`config.mk`:
```
export PLATFORM = ihp-sg13g2
export DESIGN_NAME = instr_fetch
export DESIGN_NICKNAME = d
export VERILOG_FILES = /design/src/rtl/cpu_pkg.sv /design/src/rtl/fetch_fifo.sv /design/src/rtl/instr_fetch.sv
export SDC_FILE = /design/constraint.sdc
export NUM_CORES = 1
export LEC_CHECK = 0
export BUFFER_PORTS_ARGS = -buffer_cell sg13g2_buf_2
export CORE_ASPECT_RATIO = 0.7
export CORE_MARGIN = 24
export CORE_UTILIZATION = 50
export CTS_BUF_LIST = sg13g2_buf_4 sg13g2_buf_8
export CTS_CLUSTER_SIZE = 6
export DETAILED_ROUTE_END_ITERATION = 16
export GPL_ROUTABILITY_DRIVEN = 1
export PLACE_DENSITY = 0.81
export SLEW_MARGIN = 20
export SYNTH_ARGS = -nofsm -noshare
export SYNTH_HDL_FRONTEND = slang
export SYNTH_SLANG_ARGS = --single-unit
```
`constraint.sdc`:
```
create_clock -name clk -period 3.1 [get_ports clk]
set_input_delay 0.155 -clock clk [delete_from_list [all_inputs] [get_ports clk]]
set_output_delay 0.155 -clock clk [all_outputs]
set_load 0.02 [all_outputs]
```
`src/rtl/cpu_pkg.sv`:
```
// Shared VLIW bundle layout: widths, slot offsets, instruction field slices and
// the fetch-stage FSM encoding.
package cpu_pkg;

    localparam int BUNDLE_W = 88;
    localparam int SLOT_W   = 22;

    // Slot positions inside a bundle: [87:66]=A0 [65:44]=A1 [43:22]=M [21:0]=LS
    localparam int A0_LSB = 66;
    localparam int A1_LSB = 44;
    localparam int M_LSB  = 22;
    localparam int LS_LSB = 0;

    localparam logic [SLOT_W-1:0] NOP     = '0;
    localparam logic [4:0]        HALT_OP = 5'b11111;

    typedef enum logic [1:0] {
        FS_IDLE = 2'd0,
        FS_RUN  = 2'd1,
        FS_HALT = 2'd2
    } fetch_state_e;

    function automatic logic [4:0] slot_op(input logic [SLOT_W-1:0] s);
        return s[4:0];
    endfunction

    function automatic logic [4:0] slot_r0(input logic [SLOT_W-1:0] s);
        return s[9:5];
    endfunction

    function automatic logic [4:0] slot_r1(input logic [SLOT_W-1:0] s);
        return s[14:10];
    endfunction

    function automatic logic [4:0] slot_rd(input logic [SLOT_W-1:0] s);
        return s[19:15];
    endfunction

    function automatic logic [1:0] slot_cnd(input logic [SLOT_W-1:0] s);
        return s[21:20];
    endfunction

endpackage

```
`src/rtl/fetch_fifo.sv`:
```
// Synchronous prefetch FIFO holding {bundle, pc_tag} entries; flush empties it
// in one cycle. DEPTH must be a power of two so the pointers wrap naturally.
module fetch_fifo #(
    parameter int DEPTH = 4,
    parameter int W     = 104
) (
    input  logic                   clk,
    input  logic                   rst,
    input  logic                   push,
    input  logic                   pop,
    input  logic                   flush,
    input  logic [W-1:0]           din,
    output logic [W-1:0]           dout,
    output logic                   full,
    output logic                   empty,
    output logic [$clog2(DEPTH):0] count
);

    localparam int PTR_W = $clog2(DEPTH);
    localparam int CNT_W = PTR_W + 1;

    logic [W-1:0]     mem [DEPTH];
    logic [PTR_W-1:0] wr_ptr;
    logic [PTR_W-1:0] rd_ptr;

    always_ff @(posedge clk or posedge rst) begin
        if (rst) begin
            wr_ptr <= '0;
            rd_ptr <= '0;
            count  <= '0;
        end else if (flush) begin
            wr_ptr <= '0;
            rd_ptr <= '0;
            count  <= '0;
        end else begin
            if (push) wr_ptr <= wr_ptr + PTR_W'(1);
            if (pop)  rd_ptr <= rd_ptr + PTR_W'(1);
            count <= count + CNT_W'(push) - CNT_W'(pop);
        end
    end

    // Storage carries no reset; only entries below count are ever observed.
    always_ff @(posedge clk) begin
        if (push && !flush) mem[wr_ptr] <= din;
    end

    assign dout  = mem[rd_ptr];
    assign empty = (count == '0);
    assign full  = (count == CNT_W'(DEPTH));

endmodule

```
`src/rtl/instr_fetch.sv`:
```
// Instruction fetch: issues bundle requests, tags responses with their PC,
// buffers them in a prefetch FIFO and presents the four slots to decode.
module instr_fetch #(
    parameter int                ADDR_W     = 16,
    parameter logic [ADDR_W-1:0] RESET_PC   = '0,
    parameter int                FIFO_DEPTH = 4,
    parameter logic [4:0]        HALT_OP    = cpu_pkg::HALT_OP
) (
    input  logic                        clk,
    input  logic                        rst,
    output logic                        imem_req,
    output logic [ADDR_W-1:0]           imem_addr,
    input  logic                        imem_gnt,
    input  logic                        imem_valid,
    input  logic [cpu_pkg::BUNDLE_W-1:0] imem_data,
    input  logic                        stall,
    input  logic                        redirect,
    input  logic [ADDR_W-1:0]           redirect_pc,
    output logic [cpu_pkg::SLOT_W-1:0]  A0,
    output logic [cpu_pkg::SLOT_W-1:0]  A1,
    output logic [cpu_pkg::SLOT_W-1:0]  M,
    output logic [cpu_pkg::SLOT_W-1:0]  LS,
    output logic [ADDR_W-1:0]           if_pc,
    output logic                        if_valid,
    output logic                        halted
);

    import cpu_pkg::*;

    localparam int PTR_W   = $clog2(FIFO_DEPTH);
    localparam int CNT_W   = PTR_W + 1;
    localparam int ENTRY_W = BUNDLE_W + ADDR_W;

    fetch_state_e      state, state_next;
    logic [ADDR_W-1:0] pc;
    logic [CNT_W-1:0]  outstanding, outstanding_next, drop, fifo_count;
    logic [CNT_W:0]    occupancy;
    logic [ADDR_W-1:0] tag_mem [FIFO_DEPTH];
    logic [PTR_W-1:0]  tag_wr, tag_rd;
    logic              issue, rsp, push, pop, fifo_full, fifo_empty;
    logic [ENTRY_W-1:0] head;
    logic [BUNDLE_W-1:0] head_bundle;

    // Buffered plus in-flight bundles never exceed the FIFO, so a push always fits.
    assign occupancy        = {1'b0, fifo_count} + {1'b0, outstanding};
    assign issue            = imem_req & imem_gnt;
    assign rsp              = imem_valid && (outstanding != '0);
    assign outstanding_next = outstanding + CNT_W'(issue) - CNT_W'(rsp);
    assign push             = rsp && (drop == '0) && !redirect;
    assign pop              = if_valid && !stall && !redirect;
    assign imem_addr        = pc;

    always_comb begin
        state_next = state;
        imem_req   = (state == FS_RUN) && (occupancy < (CNT_W+1)'(FIFO_DEPTH));
        halted     = (state == FS_HALT);
        unique case (state)
            FS_IDLE: state_next = FS_RUN;
            FS_RUN:  if (pop && slot_op(head_bundle[A0_LSB +: SLOT_W]) == HALT_OP)
                         state_next = FS_HALT;
            FS_HALT: state_next = FS_HALT;
            default: state_next = FS_IDLE;
        endcase
        if (redirect) state_next = FS_RUN;
    end

    always_ff @(posedge clk or posedge rst) begin
        if (rst) begin
            state       <= FS_IDLE;
            pc          <= RESET_PC;
            outstanding <= '0;
            drop        <= '0;
            tag_wr      <= '0;
            tag_rd      <= '0;
        end else begin
            state       <= state_next;
            outstanding <= outstanding_next;
            if (issue) tag_wr <= tag_wr + PTR_W'(1);
            if (rsp)   tag_rd <= tag_rd + PTR_W'(1);
            // Everything still in flight after this cycle belongs to the old stream.
            if (redirect) begin
                pc   <= redirect_pc;
                drop <= outstanding_next;
            end else begin
                if (issue) pc <= pc + ADDR_W'(1);
                if (rsp && drop != '0) drop <= drop - CNT_W'(1);
            end
        end
    end

    always_ff @(posedge clk) begin
        if (issue) tag_mem[tag_wr] <= pc;
    end

    fetch_fifo #(
        .DEPTH (FIFO_DEPTH),
        .W     (ENTRY_W)
    ) u_fifo (
        .clk   (clk),
        .rst   (rst),
        .push  (push),
        .pop   (pop),
        .flush (redirect),
        .din   ({imem_data, tag_mem[tag_rd]}),
        .dout  (head),
        .full  (fifo_full),
        .empty (fifo_empty),
        .count (fifo_count)
    );

    assign head_bundle = head[ENTRY_W-1 -: BUNDLE_W];
    assign if_valid    = !fifo_empty;
    assign if_pc       = if_valid ? head[ADDR_W-1:0] : RESET_PC;
    assign A0          = if_valid ? head_bundle[A0_LSB +: SLOT_W] : NOP;
    assign A1          = if_valid ? head_bundle[A1_LSB +: SLOT_W] : NOP;
    assign M           = if_valid ? head_bundle[M_LSB  +: SLOT_W] : NOP;
    assign LS          = if_valid ? head_bundle[LS_LSB +: SLOT_W] : NOP;

    a_no_push_full: assert property (@(posedge clk) disable iff (rst)
        !(push && fifo_full && !pop));
    a_no_spurious_rsp: assert property (@(posedge clk) disable iff (rst)
        !(imem_valid && outstanding == '0));

endmodule

```
# --- Word-level counts from Yosys, hierarchy flattened ---
# Memories as Yosys holds them, arrays and structs flattened.
# Index checks and enable logic that the tools add are counted.
# Widths: inputs -> output; s select.
totals:
  rom_bits: 0
  wordCells: 70
  ram_bits: 480
  in_bits: 110
  mem_count: 2
  latch_bits: 0
  regBits: 35
memory_table:
  columns: ["memory", "words", "width", "read_ports", "rd_clocked_by_memory_dff", "wr", "line_no", "source"]
  rows:
  - ["u_fifo.mem", 4, 104, 1, 0, 1, "fetch_fifo.sv:22", "logic [W-1:0] mem [DEPTH];"]
  - ["tag_mem", 4, 16, 1, 0, 1, "instr_fetch.sv:38", "logic [ADDR_W-1:0] tag_mem [FIFO_DEPTH];"]
classes:
  shift: 0
  n_div: 0
  n_reduce_logical: 21
  n_mux: 21
  n_eq_ne: 4
  magnitude_cmp: 1
  add_sub_neg: 11
  multipliers: 0
  n_bitwise: 1
op_table:
  columns: ["op", "n"]
  rows:
  - ["$mux 22", 4]
  - ["$mux 16", 3]
  - ["$add 16x1->16 const B", 1]
  - ["$mux 2", 6]
  - ["$logic_and 1x1->1", 9]
  - ["$mux 3", 3]
  - ["$add 2x1->2 const B", 4]
  - ["$reduce_bool 2->1", 4]
  - ["$add 3x1->3", 2]
  - ["$logic_not 3->1", 2]
  - ["$pmux 2 s3", 1]
  - ["$reduce_bool 3->1", 2]
  - ["$sub 3x1->3", 2]
  - ["$eq 5x5->1 const B", 1]
  - ["$add 3x3->4", 1]
  - ["$lt 4x3->1 const B", 1]
  - ["$mux 1", 4]
  - ["$logic_not 1->1", 3]
  - ["$ne 3x2->1 const B", 1]
  - ["$sub 3x1->3 const B", 1]
  - ["$eq 2x1->1 const B", 1]
  - ["$eq 2x2->1 const B", 1]
  - ["$logic_not 2->1", 1]
  - ["$and 1x1->1", 1]

# --- Depth between registers and ports, before layout ---
# Gate-level depths: netlist of run 1.
logic_depth:
  depth_word: 8
  mapped_depth: 11

# --- Hierarchy ---
# Synthesis of run 1 repeated with hierarchy kept, for this count alone.
hier_totals:
  hier_cells: 1527
  hier_area_um2: 44124.3
modules_own_cells:
  columns: ["mod", "cells_each", "instances", "area_per_inst_um2"]
  rows:
  - ["fetch_fifo", 1055, 1, 34733.0]
  - ["instr_fetch", 472, 1, 9391.3]

# --- Worst setup path before layout of run 1 ---
# No wires, ideal clock.
synth_timing:
  kind: "reg2reg"
  start: "register outstanding[1]"
  end: "memory u_fifo.mem[2][100]"
  synth_period_minus_slack_ns: 1.359
  t_arrival_ns: 1.241
  slack_ns: 1.741
  required_time_ns: 2.982
  stages_incl_launch_ff: 12
  setup_ns: 0.118
  cell_sequence: "dfrbpq_1 -> buf_8 -> or3_2 -> buf_8 -> and4_1 -> buf_8 -> nor2b_2 -> nand2_2 -> buf_4 -> buf_16 -> buf_16 -> mux2_1"
synth_between:
  elab_chain_len: 7
synth_rtl:
  columns: ["item", "line_no", "source"]
  rows:
  - ["start: declaration", "instr_fetch.sv:36", "logic [CNT_W-1:0] outstanding, outstanding_next, drop, fifo_count;"]
  - ["start signal: assignment", "instr_fetch.sv:77", "outstanding <= outstanding_next;"]
  - ["$reduce_bool 3->1", "instr_fetch.sv:47", "assign rsp = imem_valid && (outstanding != '0);"]
  - ["$logic_and 1x1->1", "instr_fetch.sv:47", null]
  - ["$logic_and 1x1->1 (2 in series)", "instr_fetch.sv:49", "assign push = rsp && (drop == '0) && !redirect;"]
  - ["$logic_and 1x1->1", "fetch_fifo.sv:44", "if (push && !flush) mem[wr_ptr] <= din;"]
  - ["$mux 1", "fetch_fifo.sv:44", null]
  - ["$mux 1 (not written as such)", "fetch_fifo.sv:44", null]
  - ["end: declaration", "fetch_fifo.sv:22", null]
# No other way between the ends.

# --- Worst setup path in the final report of run 1 ---
layout_timing:
  start: "register u_fifo.count[0]"
  end: "output M[5] (netlist bit)"
layout_between:
  elab_chain_len: 2
layout_rtl:
  columns: ["item", "line_no", "source"]
  rows:
  - ["start: declaration", "fetch_fifo.sv:16", "output logic [$clog2(DEPTH):0] count"]
  - ["start signal: assignment", "fetch_fifo.sv:38", "count <= count + CNT_W'(push) - CNT_W'(pop);"]
  - ["$logic_not 3->1", "fetch_fifo.sv:48", "assign empty = (count == '0);"]
  - ["$mux 22", "instr_fetch.sv:116", "assign M = if_valid ? head_bundle[M_LSB +: SLOT_W] : NOP;"]
  - ["end: declaration", "instr_fetch.sv:21", "output logic [cpu_pkg::SLOT_W-1:0] M,"]
# No other way between the ends.

==> results of run 1 <==
worst min path at each step:
stage                            from                 to  slack, ns  cells after the start
finish                     imem_valid          tag_rd[1]       0.05                      3
global route               imem_valid          tag_rd[0]       0.01                      3
CTS                     imem_data[15]  u_fifo.mem[1][31]      0.001                      2
detailed placement  u_fifo.mem[1][48]  u_fifo.mem[1][48]       0.31                      1
global placement    u_fifo.mem[1][35]  u_fifo.mem[1][35]       0.31                      1
floorplan              redirect_pc[2]       imem_addr[2]       0.25                      2
state kept, by name (all words and copies together), names as in the netlist, 3 cells and up:
register	cells
u_fifo.count	3
outstanding	3
drop	3
imem_addr	16
u_fifo.mem	416
tag_mem	64
area by class of cell:
| cell class | instances | area (um^2) | share of cell area [%] |
|---|---|---|---|
| Timing Repair Buffer | 506 | 5110 | 9.73 |
| Clock buffer | 113 | 2670 | 5.08 |
| Tie cell | 480 | 3480 | 6.64 |
| Multi-Input combinational cell | 871 | 15900 | 30.3 |
| Clock inverter | 1 | 5.44 | 0.0104 |
| Sequential cell | 515 | 25200 | 48.1 |
| Inverter | 15 | 81.6 | 0.156 |
routing by layer:
metal	part of all wire, %	wire, um	vias up	track usage (%)
Metal5	0.039	32	-	0
Metal1	-	-	7557	-
Metal2	55	45000	6757	21.9
Metal3	43	35100	163	14.2
Metal4	1.2	971	6	0.159
where the power goes:
group / switching (mW) / internal [mW]
Sequential: 0.595 / 11.1
Combinational: 1.29 / 2.25
Clock: 1.81 / 2.67
Total: 3.70 / 16.0
stage by stage:
step / setup WS (ns) / cells / utilization, %
6_report: 0.661 / 2501 / 61.8
5_1_grt: 0.309 / 2501 / 61.8
4_1_cts: 0.542 / 2496 / 61.7
3_5_place_dp: 0.963 / 2279 / 56.5
3_3_place_gp: 0.932 / 2279 / 56.5
2_1_floorplan: 1.74 / 2019 / -
kinds of logic (layout without fill, tap and decap cells):
family	Yosys count	in the layout	synth area share, %
and+or+nand+nor	210	210	4.44
DFF	515	515	58.3
other	1	480	0.0168
AOI/OAI and AO/OA	34	34	0.738
muxes	603	603	30.8
xor gates and xnor gates	24	24	0.805
buffers and inverters	153	635	4.87
layout by cell type, fill, tap and decap left out, types with 2 or more instances in the layout:
cell,netlist,layout
dfrbpq_1,515,515
mux2_1,483,483
tiehi,1,480
buf_2,27,244
buf_1,55,152
mux4_1,120,120
buf_8,15,113
dlygate4sd3_1,0,108
nor2b_1,106,106
nand2_1,30,30
o21ai_1,24,24
xnor2_1,23,23
inv_1,15,16
nor2_1,13,13
nor3_1,12,12
nand3_1,10,10
nor4_1,9,9
a21oi_1,6,6
nand4_1,5,5
nand2b_1,4,4
and4_1,4,4
and3_1,3,3
nor2b_2,2,2
nor2_2,2,2
and2_1,2,2
or2_1,2,2
or3_1,2,2
a22oi_1,2,2
a21o_1,2,2
buf_4,27,2
worst min-delay path, stage by stage:
cell,delay (ns)
buf_2,0.09
nand3_1,0.06
xnor2_1,0.06
==> qor.yml, run 1 <==
maxSlewHeadroom_pct: 61.4
die_x_um: 400
cts_tree: "built"
synth-warning-count: 1
path_delay_family: "simple AND/OR/NAND/NOR gates"
initial_core_util_pct: 50.9
p_leak_nw: 2440
placement.io_buffers: 232
post-synth-top-area-cell: "dfrbpq_1"
firstDrtPassIters: 5
detail_route.vias_per_cell: 5.79
synth_common_cells: "dfrbpq_1, mux2_1, mux4_1"
cts_resized: 0
slowest_stage: "nor3_1"
violations: "fanout limit"
path_cells: "nor3_1 -> buf_4 -> buf_2 -> buf_1 -> nor2b_1 -> buf_2"
syn_avg_cell_area_um2: 28.1
routed_wl_um: 81200
synth_cells: 1540
slew_violations: 0
io_pins: 233
postCtsHoldBufs: 103
synth_most_common_cell: "dfrbpq_1"
crit_cells: 6
synthDominantCellAreaShare_pct: 58.3
nWellTaps: 0
crit_arrival_ns: 2.28
critPathCapture: "M[5]"
fin_crit_sh_pct: 78.7
grt_pass1_vias: 16354
insertion_delay_ns: 0.37
place_area_um2: 48100
diodes: 0
grt_first_pass_wirelength_um: 123000
synthDistinctLibCells: 35
ant_nets: 0
drv_fanout: 1
fin_skew_ns: 0.0148
critPathMaxFanout: 8
max_freq_mhz: 410
required_ns: 2.94
path_common_cell: "buf_2"
synth_seq_cells: 515
ys.flop_type: "dfrbpq_1"
grt_antenna_before_repair: 0
final_layout_size_suffix_gt1_share_pct: 14.6
grt_use_total_pct: 8.86
wl_per_cell_um: 32.5
p_total_mw: 19.7
status: "complete, but fails checks"
drc: 0
coreArea_um2: 85000
finalSetupTns_ns: 0
final_area_um2: 52500
critPathBufInv: 4
syn_area_um2: 43300
drt_iter0_markers: 671
rows: 64
worst_r2r_endpoint: "u_fifo.mem[3][32]"
regToRegSetupSlack_ns: 1.01
hold_ws_ns: 0.0469
ys_top_cells_by_area: "dfrbpq_1, mux2_1, mux4_1"
clk_pin_slew_ns: 0.03
cts_setup_buffers: 0
fin_nets: 2602
rsz0062_at_grt: "no"
dieHeight_um: 294
cp-end-kind: "output port"
cts.sinks: 515
critical_path_class: "reg -> out"
cap_viol_max_count: 0
reg2regPathDepth: 8
startpoint: "u_fifo.count[0]"
nFillCells: 3800
cts_made_buffers: 103
hold_viol_final: 0
h-tree-depth: 4
routabilityCongestion: 0.518
dp_hpwl_um: 60300
die_area_um2: 118000
cp-start-kind: "register"
vias: 14483
hp-class: "in -> reg"
powerDensity_nw_per_um2: 376
tightest_slew_ns: 0.969
grt_overflow: 0
max_stage_delay_ns: 0.78
setup_viol: 0
root_buffer: "buf_8"
r2r-start: "outstanding[1]"
yosysSeqAreaShare_pct: 58.3
period_minus_slack_ns: 2.44
grt_max_degree: 17
peakVddDrop_uv: 5920
syn_to_final_growth_pct: 21.3
cts.path.max_buffers: 3
Note: power is estimated with default switching activity, not from simulation.
==> run 2: changes to the inputs <==
==> constraint.sdc (replaced) <==
create_clock -name clk -period 2.4 [get_ports clk]
set_input_delay 0.12 -clock clk [delete_from_list [all_inputs] [get_ports clk]]
set_output_delay 0.12 -clock clk [all_outputs]
set_load 0.02 [all_outputs]
==> run 2 against run 1 <==
Against the previous run:
- the flow still finishes with violations (fanout limit)
- non-clock buffer count up 2
- sequential share of layout area fell by 0.081 points
- via count rose by 0.50%
- clock power grew 29%
- critical path depth stayed put
- hold slack better by 0.067 ns
- largest cell class unchanged
- power is 29% higher
==> qor.yml, run 2 (synthesized netlist as in run 1, its figures left out) <==
h-tree-depth: 4  # unchanged
largest_reg_flops: 416  # unchanged
insertion_delay_ns: 0.36  # about the same
fin_crit_sh_pct: 83.5
rsz0062_at_grt: "no"
powerDensity_nw_per_um2: 484  # +29%
grt_first_pass_wirelength_um: 123000  # -0.57%
crit_arrival_ns: 1.88  # -0.40 ns
grt_pass1_vias: 16270  # -0.51%
die_area_um2: 118000  # unchanged
path_cells: "buf_1 -> buf_8 -> buf_1 -> mux4_1 -> nor2b_1 -> buf_2"
final_layout_size_suffix_gt1_share_pct: 15.5  # +0.83 points
cap_viol_max_count: 0  # unchanged
peakVddDrop_uv: 5120  # -14%
p_leak_nw: 2430  # -0.35%
cp-end-kind: "output port"
slew_violations: 0  # unchanged
setup_viol: 0  # unchanged
dieHeight_um: 294  # unchanged
cts.path.max_buffers: 3  # unchanged
drt_iter0_markers: 645  # -3.9%
fin_ws_ns: 0.395  # -0.265 ns
detail_route.vias_per_cell: 5.82  # +0.42%
tightest_slew_ns: 0.418  # -0.550 ns
grt_overflow: 0  # unchanged
placement.io_buffers: 232  # unchanged
max_stage_delay_ns: 0.36  # -0.42 ns
critPathMaxFanout: 8  # unchanged
grt_antenna_before_repair: 0  # unchanged
max_freq_mhz: 499
path_common_cell: "buf_1"
violations: "fanout limit"
nWellTaps: 0  # unchanged
hold_viol_final: 0  # unchanged
ant_nets: 0  # unchanged
die_x_um: 400  # unchanged
period_minus_slack_ns: 2.00
drv_fanout: 1  # unchanged
dp_hpwl_um: 60800  # +0.92%
hold_ws_ns: 0.114  # +0.0669 ns
finalSetupTns_ns: 0  # unchanged
dp_cells: 2283  # +0.18%
wl_per_cell_um: 32.3  # -0.59%
initial_core_util_pct: 50.9  # unchanged
grt_max_degree: 17  # unchanged
critical_path_class: "reg -> out"
fin_skew_ns: 0.0167  # +0.00187 ns
cts_made_buffers: 103  # unchanged
routabilityCongestion: 0.519  # +0.12%
vias: 14556  # +0.50%
fin_nets: 2604  # +0.077%
drc: 0  # unchanged
routed_wl_um: 80700  # -0.51%
hp-class: "in -> reg"
coreArea_um2: 85000  # unchanged
diodes: 0  # unchanged
syn_to_final_growth_pct: 21.5
slowest_stage: "dfrbpq_1"
status: "complete, but fails checks"
final_cells: 2503  # +0.080%
firstDrtPassIters: 6  # +1
root_buffer: "buf_8"
cts.sinks: 515  # unchanged
io_pins: 233  # unchanged
final_common_cell: "dfrbpq_1"
rows: 64  # unchanged
top_register: "u_fifo.mem"
place_ws_ns: 0.542  # -0.421 ns
maxSlewHeadroom_pct: 83.3  # +22 points
nFillCells: 3845  # +1.2%
grt_use_total_pct: 8.82  # -0.042 points
required_ns: 2.28  # -0.66 ns
final_cell_mix: "dfrbpq_1, mux2_1, tiehi, buf_2, buf_1"
cts_tree: "built"
cp-start-kind: "register"
clk_pin_slew_ns: 0.03  # about the same
run 2: area by class of cell:
class | count | area [um^2] | share of cell area, %
clock buffer | 113 | 2670 | 5.07
clock inverter | 1 | 5.44 | 0.0104
inverter | 15 | 81.6 | 0.155
sequential | 515 | 25200 | 48.0
tie | 480 | 3480 | 6.62
timing repair buffer | 508 | 5200 | 9.89
multi-input combinational | 871 | 15900 | 30.3
run 2: path summary, 6_finish.rpt:
path,from,end,slack [ns],cells past startpoint
min in group asynchronous,rst,drop[1],0.15,2
hold / removal,stall,u_fifo.count[1],0.11,4
setup / recovery,u_fifo.rd_ptr[0],A1[4],0.40,6
hold reg to reg,u_fifo.mem[3][19],u_fifo.mem[3][19],0.31,1
max in group asynchronous,rst,imem_addr[6],1.70,4
setup reg to reg,state[0],tag_mem[1][15],0.49,6
run 2: critical path, delay by kind of cell, from the launching register on:
family / cells / cell delay, ns
flops: 1 / 0.36
simple gates: 1 / 0.15
buf+inv: 4 / 0.76
mux: 1 / 0.26
run 2: report_power, final:
part	switching (mW)	internal (mW)	total (mW)
Combinational	1.65	2.91	4.55
Clock	2.32	3.45	5.77
Sequential	0.788	14.4	15.2
Total	4.76	20.7	25.5
run 2: stage by stage:
stage	cell area (um^2)	total power [mW]	util, %
2_1_floorplan	46700	18.6	-
3_3_place_gp	48200	19.5	56.7
3_5_place_dp	48200	19.7	56.7
4_1_cts	52600	25.5	61.9
5_1_grt	52600	26.4	61.9
6_report	52600	25.5	61.9
run 2: repair_timing:
action / in CTS / in global routing
resized for setup: 0 / 0
hold buffers: 106 / 0
hold endpoints to repair: 370 / 0
setup buffers: 0 / 0
run 2: metal layers:
| metal | up-vias | routed length (um) | global-route usage [%] |
|---|---|---|---|
| Metal4 | 0 | 820 | 0.0975 |
| Metal2 | 6836 | 44100 | 21.3 |
| Metal5 | - | 0 | 0 |
| Metal3 | 158 | 35900 | 14.6 |
| Metal1 | 7562 | - | - |
==> run 3: changes to the inputs <==
--- a/config.mk
+++ b/config.mk
@@ -13,7 +13,7 @@
 export CTS_CLUSTER_SIZE = 6
 export DETAILED_ROUTE_END_ITERATION = 16
 export GPL_ROUTABILITY_DRIVEN = 1
-export PLACE_DENSITY = 0.81
+export PLACE_DENSITY = 0.84
 export SLEW_MARGIN = 20
 export SYNTH_ARGS = -nofsm -noshare
 export SYNTH_HDL_FRONTEND = slang
==> constraint.sdc (replaced) <==
create_clock -name clk -period 1.8 [get_ports clk]
set_input_delay 0.09 -clock clk [delete_from_list [all_inputs] [get_ports clk]]
set_output_delay 0.09 -clock clk [all_outputs]
set_load 0.02 [all_outputs]
==> run 3 against run 2 <==
Against the previous run:
- the flow still finishes with violations (fanout limit)
- critical path depth is 1 higher
- combinational power is 36% higher
- setup slack worse by 0.27 ns
- sequential share of layout area is 0.45 points lower
- utilization is 0.59 points higher
- register-to-register slack worse by 0.37 ns
- first-iteration DRC count is 8.7% higher
- cell area is 0.96% higher
- global-route usage hardly changed
- via count is 0.82% higher
- non-clock buffer count is 23 higher
- clock-buffer cell count stayed put
- critical path type is now reg -> reg
- largest cell class unchanged
- highest routed layer unchanged
==> qor.yml, run 3 (synthesized netlist as in run 1, its figures left out) <==
status: "complete, but fails checks"
violations: "fanout limit"
firstDrtPassIters: 4  # -2
cp-end-kind: "register"
fin_crit_sh_pct: 93.1
final_layout_size_suffix_gt1_share_pct: 16.8  # +1.4 points
powerDensity_nw_per_um2: 642  # +32%
die_area_um2: 118000  # unchanged
peakVddDrop_uv: 10600  # +110%
fin_nets: 2627  # +0.88%
die_x_um: 400  # unchanged
dp_hpwl_um: 60700  # -0.15%
top_register: "u_fifo.mem"
grt_max_degree: 17  # unchanged
cp-start-kind: "register"
routabilityCongestion: 0.516  # -0.58%
final_common_cell: "dfrbpq_1"
grt_first_pass_wirelength_um: 123000  # +0.41%
cts_made_buffers: 103  # unchanged
crit_arrival_ns: 1.91  # +0.03 ns
tightest_slew_ns: 0.303  # -0.115 ns
critical_path_class: "reg -> reg"
grt_pass1_vias: 16356  # +0.53%
largest_reg_flops: 416  # unchanged
wl_per_cell_um: 32.2  # about the same
insertion_delay_ns: 0.37  # about the same
io_pins: 233  # unchanged
nWellTaps: 0  # unchanged
rows: 64  # unchanged
detail_route.vias_per_cell: 5.81  # about the same
routed_wl_um: 81400  # +0.82%
cap_viol_max_count: 0  # unchanged
place_ws_ns: 0.0508  # -0.491 ns
nFillCells: 3781  # -1.7%
final_area_um2: 53100  # +0.96%
rsz0062_at_grt: "no"
critPathMaxFanout: 8  # unchanged
ant_nets: 0  # unchanged
p_leak_nw: 2410  # -0.66%
final_cell_mix: "dfrbpq_1, mux2_1, tiehi, buf_2, buf_8"
coreArea_um2: 85000  # unchanged
placement.io_buffers: 232  # unchanged
fin_skew_ns: 0.0137  # -0.00301 ns
vias: 14676  # +0.82%
place_area_um2: 48600  # +0.95%
cts_tree: "built"
maxSlewHeadroom_pct: 87.9  # +4.6 points
h-tree-depth: 4  # unchanged
cts.sinks: 515  # unchanged
hold_viol_final: 0  # unchanged
syn_to_final_growth_pct: 22.7
grt_antenna_before_repair: 0  # unchanged
diodes: 0  # unchanged
cts.path.max_buffers: 3  # unchanged
initial_core_util_pct: 50.9  # unchanged
hold_ws_ns: 0.0670  # -0.0467 ns
hp-class: "in -> reg"
drc: 0  # unchanged
drt_iter0_markers: 701  # +8.7%
clk_pin_slew_ns: 0.03  # about the same
root_buffer: "buf_8"
grt_use_total_pct: 8.85  # +0.028 points
p_total_mw: 34.1  # +34%
drv_fanout: 1  # unchanged
dieHeight_um: 294  # unchanged
required_ns: 2.03  # -0.25 ns
finalSetupTns_ns: 0  # unchanged
period_minus_slack_ns: 1.68
grt_overflow: 0  # unchanged
slew_violations: 0  # unchanged
max_freq_mhz: 596
setup_viol: 0  # unchanged
fin_ws_ns: 0.124  # -0.272 ns
-- run 3: cell types whose count changed in the layout (fill, tap and decap cells not counted) --
cell      delta
buf_4       +14
buf_8       +13
buf_1       -12
buf_2        +8
dfrbpq_1     -2
dfrbpq_2     +2
a21oi_1      -1
a21oi_2      +1
-- run 3: metrics by stage --
step | std cells | util [%]
6_report | 2526 | 62.5
5_1_grt | 2526 | 62.5
4_1_cts | 2524 | 62.4
3_5_place_dp | 2304 | 57.2
3_3_place_gp | 2304 | 57.2
2_1_floorplan | 2019 | -
-- run 3: what timing repair did --
action	4_1_cts	5_1_grt
endpoints found under the setup margin	5	75
pin swaps	0	0
gates resized for setup	1	6
cloned	0	0
setup buffers	0	2
hold buffers	106	0
hold endpoints to repair	373	0
-- run 3: power breakdown --
part | switching [mW] | internal (mW)
registers | 1.02 | 19.2
clock network | 3.11 | 4.59
logic | 2.26 | 3.93
total | 6.38 | 27.7
-- run 3: layer usage --
layer | vias to the layer above | wire [um] | track usage [%]
Metal1 | 7607 | - | -
Metal2 | 6903 | 45600 | 22.4
Metal3 | 166 | 34500 | 13.8
Metal4 | 0 | 1240 | 0.137
Metal5 | - | 0 | 0
-- run 3: path summary, 6_finish.rpt --
kind / cells after the start / slack [ns] / start / end
max: 7 / 0.12 / outstanding[1] / u_fifo.mem[1][23]
min: 4 / 0.07 / stall / u_fifo.count[0]
max reg2reg: 7 / 0.12 / outstanding[1] / u_fifo.mem[1][23]
min reg2reg: 1 / 0.32 / u_fifo.mem[0][100] / u_fifo.mem[0][100]
max in group asynchronous: 4 / 1.13 / rst / imem_addr[4]
min in group asynchronous: 2 / 0.12 / rst / u_fifo.count[2]
-- run 3: worst max-delay path: stages, from the launching register on --
cell and delay, ns:
dfrbpq_1 0.24, or3_2 0.15, and4_1 0.28, nand2_1 0.09, nor2_1 0.14, buf_8 0.14, buf_1 0.25, mux2_1 0.24
-- run 3: final cells by class --
cell class	instances	area [um^2]	area share, %
multi-input cells	871	15900	30.0
inverters	15	81.6	0.154
clock inverters	1	5.44	0.0103
flip-flops and latches	515	25200	47.5
clock buffers	113	2670	5.02
repair buffers	531	5690	10.7
tie cells	480	3480	6.56
